[src/rtl/mem_arb_pkg.sv]
// mem_arb_pkg: shared FSM state encoding and grant identifiers for mem_port_arbiter
package mem_arb_pkg;
    typedef enum logic [1:0] {
        IDLE = 2'd0,
        BUSY = 2'd1,
        RESP = 2'd2
    } state_e;
    typedef enum logic {
        GNT_I = 1'b0,
        GNT_D = 1'b1
    } gnt_e;
endpackage

[src/rtl/arb_timeout_counter.sv]
// arb_timeout_counter: counts BUSY cycles and flags when the port has run out of time
// Ports: clk, reset (async active-low), busy_i (FSM is in BUSY), expired_o (last allowed BUSY cycle)
module arb_timeout_counter #(
    parameter int TIMEOUT_CYC = 16
) (
    input  logic clk,
    input  logic reset,
    input  logic busy_i,
    output logic expired_o
);
    localparam int CW = TIMEOUT_CYC > 1 ? $clog2(TIMEOUT_CYC) : 1;
    logic [CW-1:0] cnt_q;
    // Held at zero outside BUSY, so every BUSY entry starts counting from 0
    always_ff @(posedge clk or negedge reset) begin
        if (!reset) cnt_q <= '0;
        else        cnt_q <= busy_i ? cnt_q + 1'b1 : '0;
    end
    assign expired_o = busy_i && (cnt_q == CW'(TIMEOUT_CYC - 1));
endmodule

[src/rtl/mem_port_arbiter.sv]
// mem_port_arbiter: shares one memory port between a fetch and a data requester
// Ports: clk, reset (async active-low); fetch i_req/i_addr -> i_ack/i_rdata;
//        data d_req/d_we/d_addr/d_wdata -> d_ack/d_rdata; shared port mem_req/mem_we/
//        mem_addr/mem_wdata, mem_rdata/mem_ready; stall_if/stall_mem; sticky timeout_err
module mem_port_arbiter
    import mem_arb_pkg::*;
#(
    parameter int DATA_W       = 32,
    parameter int STARVE_LIMIT = 4,
    parameter int TIMEOUT_CYC  = 16
) (
    input  logic              clk,
    input  logic              reset,
    input  logic              i_req,
    input  logic [DATA_W-1:0] i_addr,
    output logic              i_ack,
    output logic [DATA_W-1:0] i_rdata,
    input  logic              d_req,
    input  logic              d_we,
    input  logic [DATA_W-1:0] d_addr,
    input  logic [DATA_W-1:0] d_wdata,
    output logic              d_ack,
    output logic [DATA_W-1:0] d_rdata,
    output logic              mem_req,
    output logic              mem_we,
    output logic [DATA_W-1:0] mem_addr,
    output logic [DATA_W-1:0] mem_wdata,
    input  logic [DATA_W-1:0] mem_rdata,
    input  logic              mem_ready,
    output logic              stall_if,
    output logic              stall_mem,
    output logic              timeout_err
);
    localparam int SW = $clog2(STARVE_LIMIT + 1);
    state_e            state_q;
    gnt_e              gnt_q;
    gnt_e              gnt_d;
    logic [SW-1:0]     starve_q;
    logic [DATA_W-1:0] addr_q;
    logic [DATA_W-1:0] wdata_q;
    logic [DATA_W-1:0] rdata_q;
    logic              we_q;
    logic              mem_req_q;
    logic              i_ack_q;
    logic              d_ack_q;
    logic              err_q;
    logic              expired;
    logic              starved;
    arb_timeout_counter #(.TIMEOUT_CYC(TIMEOUT_CYC)) u_timeout (
        .clk      (clk),
        .reset    (reset),
        .busy_i   (state_q == BUSY),
        .expired_o(expired)
    );
    assign starved = starve_q == SW'(STARVE_LIMIT);
    // Data normally wins; a fetch that has waited STARVE_LIMIT data grants goes first
    assign gnt_d   = (i_req && (!d_req || starved)) ? GNT_I : GNT_D;
    always_ff @(posedge clk or negedge reset) begin
        if (!reset) begin
            state_q   <= IDLE;
            gnt_q     <= GNT_I;
            starve_q  <= '0;
            addr_q    <= '0;
            wdata_q   <= '0;
            rdata_q   <= '0;
            we_q      <= 1'b0;
            mem_req_q <= 1'b0;
            i_ack_q   <= 1'b0;
            d_ack_q   <= 1'b0;
            err_q     <= 1'b0;
        end else begin
            case (state_q)
                IDLE: if (i_req || d_req) begin
                    state_q   <= BUSY;
                    gnt_q     <= gnt_d;
                    mem_req_q <= 1'b1;
                    addr_q    <= gnt_d == GNT_D ? d_addr : i_addr;
                    wdata_q   <= gnt_d == GNT_D ? d_wdata : '0;
                    we_q      <= gnt_d == GNT_D && d_we;
                    starve_q  <= gnt_d == GNT_I ? '0 :
                                 (i_req && !starved) ? starve_q + 1'b1 : starve_q;
                end
                BUSY: if (mem_ready || expired) begin
                    // A ready on the final cycle still counts as a real completion
                    state_q   <= RESP;
                    mem_req_q <= 1'b0;
                    we_q      <= 1'b0;
                    rdata_q   <= mem_ready ? mem_rdata : '0;
                    err_q     <= err_q | ~mem_ready;
                    i_ack_q   <= gnt_q == GNT_I;
                    d_ack_q   <= gnt_q == GNT_D;
                end
                default: begin
                    state_q <= IDLE;
                    i_ack_q <= 1'b0;
                    d_ack_q <= 1'b0;
                end
            endcase
        end
    end
    assign mem_req     = mem_req_q;
    assign mem_we      = we_q;
    assign mem_addr    = addr_q;
    assign mem_wdata   = wdata_q;
    assign i_ack       = i_ack_q;
    assign d_ack       = d_ack_q;
    assign i_rdata     = rdata_q;
    assign d_rdata     = rdata_q;
    assign timeout_err = err_q;
    assign stall_if    = i_req & ~i_ack_q;
    assign stall_mem   = d_req & ~d_ack_q;
endmodule

[config.mk]
export PLATFORM = asap7
export DESIGN_NAME = mem_port_arbiter
export DESIGN_NICKNAME = d
export VERILOG_FILES = /design/src/rtl/mem_arb_pkg.sv /design/src/rtl/arb_timeout_counter.sv /design/src/rtl/mem_port_arbiter.sv
export SDC_FILE = /design/constraint.sdc
export NUM_CORES = 1
export LEC_CHECK = 0
export ABC_AREA = 1
export BUFFER_PORTS_ARGS = -buffer_cell BUFx2_ASAP7_75t_R
export CAP_MARGIN = 20
export CORE_MARGIN = 0.75
export CORE_UTILIZATION = 40
export CORNER = BC
export DETAILED_ROUTE_END_ITERATION = 7
export PLACE_DENSITY = 0.68
export SLEW_MARGIN = 20
export SYNTH_ARGS = -nofsm -noshare
export SYNTH_HDL_FRONTEND = slang
export SYNTH_HIERARCHICAL = 1
export SYNTH_MINIMUM_KEEP_SIZE = 0
export SYNTH_SLANG_ARGS = --single-unit
[constraint.sdc]
# times in ps, capacitances in fF
create_clock -name clk -period 230 [get_ports clk]
set_clock_uncertainty 10 [all_clocks]
set_input_delay 11.5 -clock clk [delete_from_list [all_inputs] [get_ports clk]]
set_output_delay 11.5 -clock clk [all_outputs]
set_load 0.5 [all_outputs]
Yosys cells after proc, flatten, opt, wreduce, memory -nomap -nowiden
Index checks and enable logic that the tools add are counted.

Add/subtract/negate cells: 2. Multipliers: 0. Divide/modulo/power cells: 0. $lt $le $gt $ge: 0. Equality and inequality tests: 5. Shift-type cells: 0. Mux-type cells: 19. Bitwise logic cells: 8. Reductions and logical operators: 18.

Operators by type and width (number): 2-to-1 mux 32 bit (3); one-hot mux 1 bit (2 select lines) (4); AND reduction 2 bit (4); 2-to-1 mux 1 bit (6); 2-to-1 mux 3 bit (2); AND reduction 3 bit (2); inverter 1 bit (5); adder 4 x 1 -> 4 bit, second input constant (1); == test 4 bit, second input constant (1); logical AND 1 bit (4); 2-to-1 mux 2 bit (2); 2-to-1 mux 4 bit (1); != test 2 bit, second input constant (2); one-hot mux 2 bit (2 select lines) (1); nonzero test 2 bit (2); adder 3 x 1 -> 3 bit, second input constant (1); == test 3 bit, second input constant (1); logical OR 1 bit (3); AND 1 bit (2); == test 2 x 1 -> 1 bit, second input constant (1); zero test 1 bit (2); zero test 2 bit (1); OR 1 bit (1).

Register bits: 111. Latch bits: 0. Memory bits (writable): 0. ROM bits: 0. Input port bits: 134. Memories kept: 0.

Depth between registers and ports, before layout
Gate-level depths: netlist (run 1).

Depth after elaboration: 7. Mapped depth: 9. Depth with buffers taken out: 8.

Hierarchy
The synthesis (run 1) kept the hierarchy.

By module, submodules not included: mem_port_arbiter (instances 1, cells each 573, area an instance 81.531 sq um, seq. area each 40.562 sq um); arb_timeout_counter (instances 1, cells each 21, area an instance 3.106 sq um, seq. area each 1.516 sq um).

Least setup slack after synthesis (run 1)
OpenSTA, ideal clock, no wires.

Kind: reg2reg. Start point: reg state_q[0]. End point: reg rdata_q[22] (netlist: d_rdata[22]). Library setup time: 5.6 ps. Arrival: 194.5 ps. Setup slack: 19.9 ps. Cell stages (with the launch flop): 10. Path buffers: 1. Clock period less this slack: 210.1 ps. Path through: DFFASRHQNx1 -> INVx1 -> NAND2x1 -> INVx1 -> AND4x1 -> NOR2x1 -> NOR2x1 -> INVx1 -> BUFx2 -> AO22x1.

Longest elaborated chain between the ends: 4.

Ends and longest elaborated chain: from (decl) (line mem_port_arbiter.sv:35) `state_e state_q;`; from (signal assigned) (line mem_port_arbiter.sv:60) `state_q <= IDLE;`; from (signal assigned) (line mem_port_arbiter.sv:74) `state_q <= BUSY;`; from (signal assigned) (line mem_port_arbiter.sv:85) `state_q <= RESP;`; == test 2 x 1 -> 1 bit (line mem_port_arbiter.sv:52) `.busy_i (state_q == BUSY),`; logical AND 1 bit (line arb_timeout_counter.sv:18) `assign expired_o = busy_i && (cnt_q == CW'(TIMEOUT_CYC - 1));`; via expired (line mem_port_arbiter.sv:47) `logic expired;`; logical OR 1 bit (line mem_port_arbiter.sv:83) `BUSY: if (mem_ready || expired) begin`; AND reduction 2 bit (no source line); to (signal assigned) (line mem_port_arbiter.sv:88) `rdata_q <= mem_ready ? mem_rdata : '0;`; to (decl) (line mem_port_arbiter.sv:41) `logic [DATA_W-1:0] rdata_q;`.

The timed path passes the listed nets, and every way through them passes these cells. A chain may end at the register's enable or synchronous reset.

Final worst setup path (run 1)
Start point: reg state_q[1]. End point: reg addr_q[31] (netlist: mem_addr[31]).

Longest elaborated chain between the ends: 2.

Ends and longest elaborated chain: zero test 2 bit (line mem_port_arbiter.sv:72) `case (state_q)`; AND reduction 2 bit (no source line); to (signal assigned) (line mem_port_arbiter.sv:77) `addr_q <= gnt_d == GNT_D ? d_addr : i_addr;`; to (decl) (line mem_port_arbiter.sv:39) `logic [DATA_W-1:0] addr_q;`.

No other way between the ends.

==> impl_metrics.yaml, run 1 <==
outcome:
  status: "finished with violations"
  violations: "hold timing"
finish:
  fin_util: 0.695
  fin_cells: 1510
  diodes: 0
  nNetsFinal: 1534
  drive_gt1_frac: 0.551
  area_growth_pct: 70.7
global_route:
  gr-total-overflow: 0
  grt_pass1_wl_um: 3400
  grt_pass1_vias: 7341
  grt_max_degree: 60
  grtUsageTotal: 0.101
clocking:
  cts-root-buf: "BUFx4"
  clock_latency_ps: 50
  path_clk_slew_ps: 25
  cts-htree-levels: 3
  clock_path_buffers: 2
  cts_tree: "built"
  cts_buffers: 9
  cts.sinks: 111
critical_path:
  r2r_cells: 7
  crit_chain: "NAND2x1 -> NOR2x1 -> INVx3 -> BUFx6f -> AOI21x1 -> BUFx2 -> AOI21x1"
  slowest_stage: "DFFASRHQNx1"
  cp.required_ps: 256
  reg2reg_from: "state_q[1]"
  endpoint_kind: "register"
  cp.buffers_inverters: 3
  path_common_cell: "AOI21x1"
  crit_family: "buffers and inverters"
  arrival_ps: 249
  worstSetupStartpointType: "register"
  rrSetupSlack_ps: 8
  slowest_delay_ps: 52
  critPathKind: "reg -> reg"
  path_max_fanout: 17
  r2r_end: "mem_addr[31]"
job:
  drv_cap: 0
sta:
  slew_violations: 0
  holdWs_ps: -3.08
  timing_hold_violations_final: 13
  worst_slew_pin_slew_ps: 163
  relSlewSlack: 0.492
  period_needed_ps: 222
  finalSetupTns_ps: 0
  finalWorstSetupSlack_ps: 7.70
  rsz0062_at_grt: "false"
  finalSetupViolations: 0
  period_share: 0.967
  max_freq_mhz: 4500
synth:
  synth-seq-cells: 111
  synth.avg_cell_area_sq_um: 0.142
  synth_area_sq_um: 84.6
  ys_seq_area_frac: 0.497
  synth_cells: 594
  synth_warnings: 33
  synth_cell_type_count: 25
routing:
  vias_per_cell: 5.75
  dr.pass1.iters: 4
  wl_m2_um: 805
  wl_m3_um: 1340
  drt_iter0_drc: 125
  wl_per_cell_um: 1.67
  ant_nets: 0
  vias: 8689
  wl_um: 2520
  wl_m4_um: 263
  dr.max_layer_used: "M5"
  drc_errors: 0
floorplan:
  core_area_sq_um: 208
  initial_core_util: 0.407
  core.rowCount: 53
  die_y_um: 16.0
  ios: 269
  die_width_um: 16.0
  die_area_sq_um: 257
worst_hold_path:
  min_path_cells: 6
  hp-start: "d_addr[14]"
  min_path_type: "in -> reg"
  holdPathEnd: "mem_addr[14]"
placement:
  io_buffers: 268
  dp_hpwl_um: 1430
  dp.cells: 1032
  place.gp.congestion: 0.550
  preCtsSetupSlack_ps: 11.3
pwr:
  leakagePower_nw: 68.4
  irDropWorstVdd_mv: 8.67
  power_density_nw_per_um2: 27200
## worst max path at each step
stage / start / end / slack [ps] / depth (start not counted)
after detailed placement: state_q[0] / d_rdata[17] / 11 / 9
after global placement: state_q[0] / d_rdata[17] / 15 / 9
after global routing: state_q[1] / mem_addr[31] / 3 / 7
after CTS: state_q[0] / d_rdata[13] / 9 / 9
after floorplan: state_q[0] / d_rdata[22] / 20 / 9
final: state_q[1] / mem_addr[31] / 8 / 7
## synthesized netlist by cell type, drive strengths merged
master | count | share of area
AO21 | 3 | 0.0031
NAND3 | 33 | 0.063
XOR2 | 2 | 0.0040
TIEHI | 2 | 0.0010
AND3 | 3 | 0.0033
OR3 | 1 | 0.0010
INV | 149 | 0.077
OAI21 | 37 | 0.051
NOR2 | 41 | 0.044
NAND2 | 45 | 0.048
AND2 | 3 | 0.0031
AO22 | 34 | 0.053
AND4 | 1 | 0.0012
BUF | 62 | 0.059
OR4 | 1 | 0.0012
AOI21 | 65 | 0.090
OA21 | 1 | 0.0012
DFFASRHQN | 111 | 0.50
## kinds of logic (layout without fill, tap and decap cells)
logic type / after synthesis / after routing / share of synthesized area
DFF: 111 / 111 / 0.497
buffers and inverters: 211 / 912 / 0.136
and+or+nand+nor: 128 / 128 / 0.164
xor gates and xnor gates: 2 / 2 / 0.00396
AOI/OAI and AO/OA: 140 / 140 / 0.198
other: 2 / 111 / 0.00103
## power breakdown
| group | total (mW) | switching (mW) | internal [mW] |
|---|---|---|---|
| Clock | 0.403 | 0.249 | 0.155 |
| Combinational | 2.20 | 1.12 | 1.08 |
| Sequential | 1.33 | 0.131 | 1.20 |
## layout make-up
class	count	area, sq um
fill	943	63.4
tap	106	3.09
clock inverter	4	0.335
tie	111	4.86
clock buffer	11	1.33
multi-input combinational	270	30.9
inverter	149	6.55
timing repair buffer	748	55.3
sequential	111	42.1
## tightest hold or removal path, stage by stage
cell     delay (ps)
BUFx2            11
BUFx2            12
BUFx2            13
AOI21x1           7
BUFx2            13
AOI21x1           6
## stage by stage
| stage | cell area (sq um) | power [mW] |
|---|---|---|
| after floorplan | 89.4 | 2.61 |
| after global placement | 109 | 3.15 |
| after detailed placement | 109 | 3.17 |
| after CTS | 126 | 3.76 |
| after global routing | 145 | 4.09 |
| final | 145 | 3.94 |
## cell usage in the layout (no fill, tap or decap), drive strengths merged
cell type	count
TIEHI	111
NOR2	41
INV	153
OR3	1
AND2	3
AND4	1
OA21	1
NAND3	33
AND3	3
AOI21	65
DFFASRHQN	111
BUF	759
OAI21	37
AO21	3
XOR2	2
AO22	34
OR4	1
NAND2	45
## sequential cells by signal, summed over array words and instances (netlist names), 2 cells and up
register / cells
d_rdata: 32
mem_wdata: 32
starve_q: 3
mem_addr: 32
state_q: 2
u_timeout/cnt_q: 4
## what timing repair did
item | CTS | global route
setup buffers | 0 | 0
hold endpoints to repair | 217 | 185
hold buffers | 211 | 252
setup endpoints to repair | 0 | 14
gates resized for setup | 0 | 1
## routing by layer
metal | vias up | track usage
M1 | 3285 | -
M2 | 4597 | 0.216
M3 | 646 | 0.206
M4 | 161 | 0.0329
M5 | 0 | 0.0398
M6 | 0 | 0
M7 | - | 0
Power figures use the tool's default switching activity.
==> run 2, diff against run 1 <==
Settings changed: SYNTH_HIERARCHICAL 1 to not set, SYNTH_MINIMUM_KEEP_SIZE 0 to not set.
==> impl_metrics.yaml, run 2 <==
outcome:
  status: "finished with violations"
  violations: "hold timing"
critical_path:
  reg2reg_from: "state_q[1]"
  worstSetupStartpointType: "register"
  cp.buffers_inverters: 3
  endpoint_kind: "register"
  arrival_ps: 251
  path_max_fanout: 22
  crit_family: "buffers and inverters"
  slowest_stage: "DFFASRHQNx1"
  crit_chain: "NAND2x1 -> NOR2x1 -> INVx2 -> BUFx6f -> NAND2x1 -> OAI21x1 -> BUFx2"
  startpoint: "state_q[1]"
  slowest_delay_ps: 54
  path_common_cell: "NAND2x1"
  cp.required_ps: 258
  critPathKind: "reg -> reg"
sta:
  timing_hold_violations_final: 5
  period_share: 0.971
  finalSetupViolations: 0
  max_freq_mhz: 4480
  finalSetupTns_ps: 0
  slew_violations: 0
  holdWs_ps: -2.69
  rsz0062_at_grt: "false"
  finalWorstSetupSlack_ps: 6.75
  relSlewSlack: 0.588
  period_needed_ps: 223
  worst_slew_pin_slew_ps: 132
synth:
  synth_top_area_frac: 0.489
  synth_warnings: 1
  synthTopCellsByArea: "DFFASRHQNx1 (49%), AOI21x1 (9.1%), INVx1 (8.9%), NAND3x1 (6.0%), OAI22x1 (5.8%)"
  synth_top_area_cell: "DFFASRHQNx1"
  synth_area_sq_um: 86.0
  ys_async_sr_fraction: 1.00
  synth.avg_cell_area_sq_um: 0.139
  synth_cell_type_count: 19
  synth_cells: 620
  ys_seq_area_frac: 0.489
  ys.flop_type: "DFFASRHQNx1"
  yosysMostFrequentCell: "INVx1"
  synth-seq-cells: 111
  synth_common_cells: "INVx1 (175), DFFASRHQNx1 (111), AOI21x1 (67)"
routing:
  vias_per_cell: 5.54
  vias: 8628
  wl_um: 2520
  wl_per_cell_um: 1.62
  dr.pass1.iters: 6
  ant_nets: 0
  drt_iter0_drc: 75
  drc_errors: 0
floorplan:
  initial_core_util: 0.403
  core_area_sq_um: 213
  core.rowCount: 54
  die_y_um: 16.2
  die_area_sq_um: 261
  ios: 269
  die_width_um: 16.2
pwr:
  p_comb_frac: 0.567
  seqPwrFrac: 0.337
  switching_share: 0.392
  leakagePower_nw: 69.7
  power_density_nw_per_um2: 28100
  switchingPower_mw: 1.62
  pwr-share-clk: 0.096
  irDropWorstVdd_mv: 7.91
  internal-power_mw: 2.52
job:
  drv_cap: 0
clocking:
  cts_resized: 0
  clock_path_buffers: 2
  clock_latency_ps: 50
  cts_buffers: 9
  cts.sinks: 111
  path_clk_slew_ps: 25
  cts-htree-levels: 3
  cts-root-buf: "BUFx4"
  cts_tree: "built"
finish:
  fin_area_sq_um: 148
  fin_util: 0.692
  nNetsFinal: 1578
  final_common_cell: "BUFx2"
  final_cell_mix: "BUFx2 (748), INVx1 (174), DFFASRHQNx1 (111), TIEHIx1 (111), AOI21x1 (67)"
  drive_gt1_frac: 0.545
  diodes: 0
  area_growth_pct: 71.6
worst_hold_path:
  hp-start: "d_addr[24]"
  min_path_type: "in -> reg"
placement:
  io_buffers: 268
  place.gp.congestion: 0.561
  placedInstanceArea_sq_um: 111
  preCtsSetupSlack_ps: 29.0
  dp_hpwl_um: 1470
global_route:
  grt_pass1_wl_um: 3450
  grt_max_degree: 39
  grt_pass1_vias: 7655
  gr-total-overflow: 0
  grtUsageTotal: 0.101
-- run 2: changes by cell type after synthesis, moves of 2 or more --
cell | before | now
AO22x1 | 34 | 0
OAI22x1 | 0 | 34
INVx1 | 148 | 175
BUFx2 | 46 | 52
BUFx3 | 12 | 7
AND3x1 | 2 | 4
AOI21x1 | 65 | 67
NOR2x2 | 2 | 0
OAI21x1 | 37 | 39
-- run 2: power groups by stage --
stage	clock [mW]	combinational [mW]	sequential [mW]
3_3_place_gp	0	1.83	1.41
3_5_place_dp	0	1.84	1.41
4_1_cts	0.403	2.10	1.39
2_1_floorplan	0	1.28	1.39
6_report	0.399	2.35	1.40
5_1_grt	0.424	2.46	1.41
-- run 2: cells by family after synthesis --
kind of cell    Yosys count  synth area share
buf+inv                 237             0.145
compound gates          145             0.207
flops                   111             0.489
other cells               1          0.000509
xor+xnor                  2           0.00373
simple gates            124             0.155
-- run 2: layout make-up --
type                       count  area (sq um)
sequential                   111          42.1
multi-input combinational    271          31.4
clock inverter                 5         0.700
inverter                     175          7.67
tap                          108          3.15
clock buffer                  11          1.17
timing repair buffer         765          56.6
fill                        1003          65.8
tie                          111          4.86
-- run 2: per-stage QoR --
step / power, mW / hold WS [ps] / std cells
finish: 4.14 / -2.69 / 1557
global route: 4.30 / -3.47 / 1557
CTS: 3.90 / -42.1 / 1297
detailed placement: 3.25 / 13.6 / 1062
global placement: 3.24 / 13.0 / 1062
floorplan: 2.68 / -15.4 / 730
-- run 2: worst register-to-register path, delay by kind of cell, from the launching register on --
| family | cells | stage delay (ps) |
|---|---|---|
| AOI/OAI and AO/OA | 1 | 7 |
| DFF | 1 | 54 |
| and+or+nand+nor | 3 | 68 |
| buffers and inverters | 3 | 72 |
-- run 2: timing repair --
item,4_1_cts,5_1_grt
hold buffers,219,260
setup buffers,0,0
endpoints found under the hold margin,125,69
-- run 2: routing by layer --
layer  vias up  track usage  wire length [um]
M3         550        0.215              1370
M6           0            0                 0
M1        3377            -                 -
M7           -            0                 0
M2        4513        0.210               792
M4         188       0.0243               208
M5           0       0.0460               150
-- run 2: final timing paths --
kind,cells past startpoint,slack [ps],endpoint
hold reg to reg,1,31,u_timeout.cnt_q[3]
hold / removal,6,-3,mem_addr[24]
min in group asynchronous,5,4,d_rdata[25]
setup / recovery,7,7,mem_wdata[29]
max in group asynchronous,5,170,mem_addr[15]
setup reg to reg,7,7,mem_wdata[29]
==> run 3, diff against run 2 <==
Settings changed: GPL_TIMING_DRIVEN set to 0, SYNTH_HIERARCHICAL set to 1, SYNTH_MINIMUM_KEEP_SIZE set to 0.
Clock period 230 ps to 285 ps, I/O delays scaled along.
==> impl_metrics.yaml, run 3 (same netlist as run 1, synthesis figures left out) <==
outcome:
  status: "complete, no violations"
critical_path:
  slowest_stage: "DFFASRHQNx1"
  rrSetupSlack_ps: 34
  path_common_cell: "INVx1"
  endpoint_kind: "register"
  r2r_end: "d_rdata[26]"
  slowest_delay_ps: 51
  cp.buffers_inverters: 5
  cp.required_ps: 322
  crit_family: "buffers and inverters"
  worstSetupStartpointType: "register"
  path_max_fanout: 10
  arrival_ps: 288
  r2r_cells: 10
  crit_chain: "INVx1 -> NAND2x1 -> INVx1 -> AND4x1 -> NOR2x1 -> NOR2x1 -> INVx1 -> BUFx2 -> AO22x1 -> BUFx2"
  critPathKind: "reg -> reg"
  reg2reg_from: "state_q[0]"
sta:
  relSlewSlack: 0.713
  holdWs_ps: 1.30
  worst_slew_pin_slew_ps: 91.7
  slew_violations: 0
  finalSetupViolations: 0
  period_share: 0.882
  finalSetupTns_ps: 0
  timing_hold_violations_final: 0
  period_needed_ps: 251
  max_freq_mhz: 3980
  rsz0062_at_grt: "false"
clocking:
  cts_tree: "built"
  clock_path_buffers: 2
  cts-htree-levels: 3
  clock_latency_ps: 50
  cts_buffers: 9
  path_clk_slew_ps: 23
  cts.sinks: 111
  cts-root-buf: "BUFx4"
worst_hold_path:
  hp-start: "mem_rdata[24]"
  min_path_cells: 5
  min_path_type: "in -> reg"
  holdPathEnd: "d_rdata[24]"
global_route:
  grt_pass1_wl_um: 3490
  grt_max_degree: 45
  gr-total-overflow: 0
  grt_pass1_vias: 7464
  grtUsageTotal: 0.103
routing:
  dr.pass1.iters: 4
  vias_per_cell: 5.55
  vias: 8527
  wl_per_cell_um: 1.59
  drc_errors: 0
  wl_um: 2450
  ant_nets: 0
  drt_iter0_drc: 138
finish:
  final_cell_mix: "BUFx2 (757), INVx1 (148), DFFASRHQNx1 (111), TIEHIx1 (111), AOI21x1 (65)"
  area_growth_pct: 73.3
  nNetsFinal: 1561
  drive_gt1_frac: 0.560
  final_common_cell: "BUFx2"
  diodes: 0
job:
  drv_cap: 0
placement:
  dp_hpwl_um: 1490
  place.gp.congestion: 0.549
  io_buffers: 267
pwr:
  power_density_nw_per_um2: 23600
  leakagePower_nw: 68.8
  irDropWorstVdd_mv: 6.53
floorplan:
  ios: 269
  die_width_um: 16.0
  die_y_um: 16.0
  initial_core_util: 0.407
  die_area_sq_um: 257
  core.rowCount: 53
  core_area_sq_um: 208
run 3: changes by cell type in the layout (fill, tap and decap cells not counted), moves of 2 or more:
cell | previous run | this run
AND3x1 | 4 | 2
AOI21x1 | 67 | 65
NOR2x2 | 0 | 2
OAI22x1 | 34 | 0
BUFx8 | 1 | 3
OAI21x1 | 39 | 37
INVx4 | 0 | 2
INVx5 | 3 | 0
BUFx6f | 9 | 4
AO22x1 | 0 | 34
BUFx2 | 748 | 757
INVx1 | 174 | 148
BUFx16f | 0 | 2
BUFx3 | 9 | 13
run 3: where the power goes:
part           leakage, nW  internal [mW]  total (mW)  switching [mW]
registers             12.8          0.968        1.07           0.106
clock network         1.32          0.132       0.324           0.192
logic                 54.6           1.09        2.06           0.969
run 3: cell type report:
type | instances | area [sq um]
clock buffer | 13 | 1.52
clock inverter | 2 | 0.175
tap | 106 | 3.09
sequential | 111 | 42.1
multi-input combinational | 270 | 30.9
inverter | 149 | 6.55
timing repair buffer | 713 | 52.5
tie | 111 | 4.86
fill | 982 | 61.2
buffer | 62 | 4.99
run 3: per-stage QoR:
step | cells | area, sq um | power (mW) | setup slack, ps | util
final | 1537 | 147 | 3.45 | 33.6 | 0.706
after global routing | 1537 | 147 | 3.60 | 23.3 | 0.706
after CTS | 1313 | 130 | 3.20 | 35.8 | 0.627
after detailed placement | 1078 | 113 | 2.66 | 50.9 | 0.542
after global placement | 1076 | 112 | 2.65 | 52.8 | 0.539
after floorplan | 703 | 89.4 | 2.10 | 74.9 | -
run 3: worst reg2reg max path, stage delays in order (launching register included):
cell	delay (ps)
DFFASRHQNx1	51
INVx1	12
NAND2x1	13
INVx1	19
AND4x1	27
NOR2x1	14
NOR2x1	20
INVx1	20
BUFx2	26
AO22x1	25
BUFx2	14
run 3: what timing repair did:
action,4_1_cts,5_1_grt
resized for setup,0,0
endpoints found under the setup margin,0,0
hold buffers,220,224
setup buffers,0,0
endpoints found under the hold margin,215,56
run 3: worst max-delay path by stage:
stage                    start           to  slack [ps]  depth (start not counted)
floorplan           state_q[0]  d_rdata[22]          75                          9
global placement    state_q[0]  d_rdata[23]          53                          9
detailed placement  state_q[0]  d_rdata[30]          51                          9
CTS                 state_q[0]  d_rdata[30]          36                         10
global route        state_q[0]  d_rdata[25]          23                         10
finish              state_q[0]  d_rdata[26]          34                         10
run 3: layer usage:
metal,part of all wire,track usage,routed length (um)
M7,0,0,0
M4,0.094,0.0341,231
M2,0.33,0.225,814
M3,0.52,0.203,1270
M6,0,0,0
M5,0.052,0.0445,127
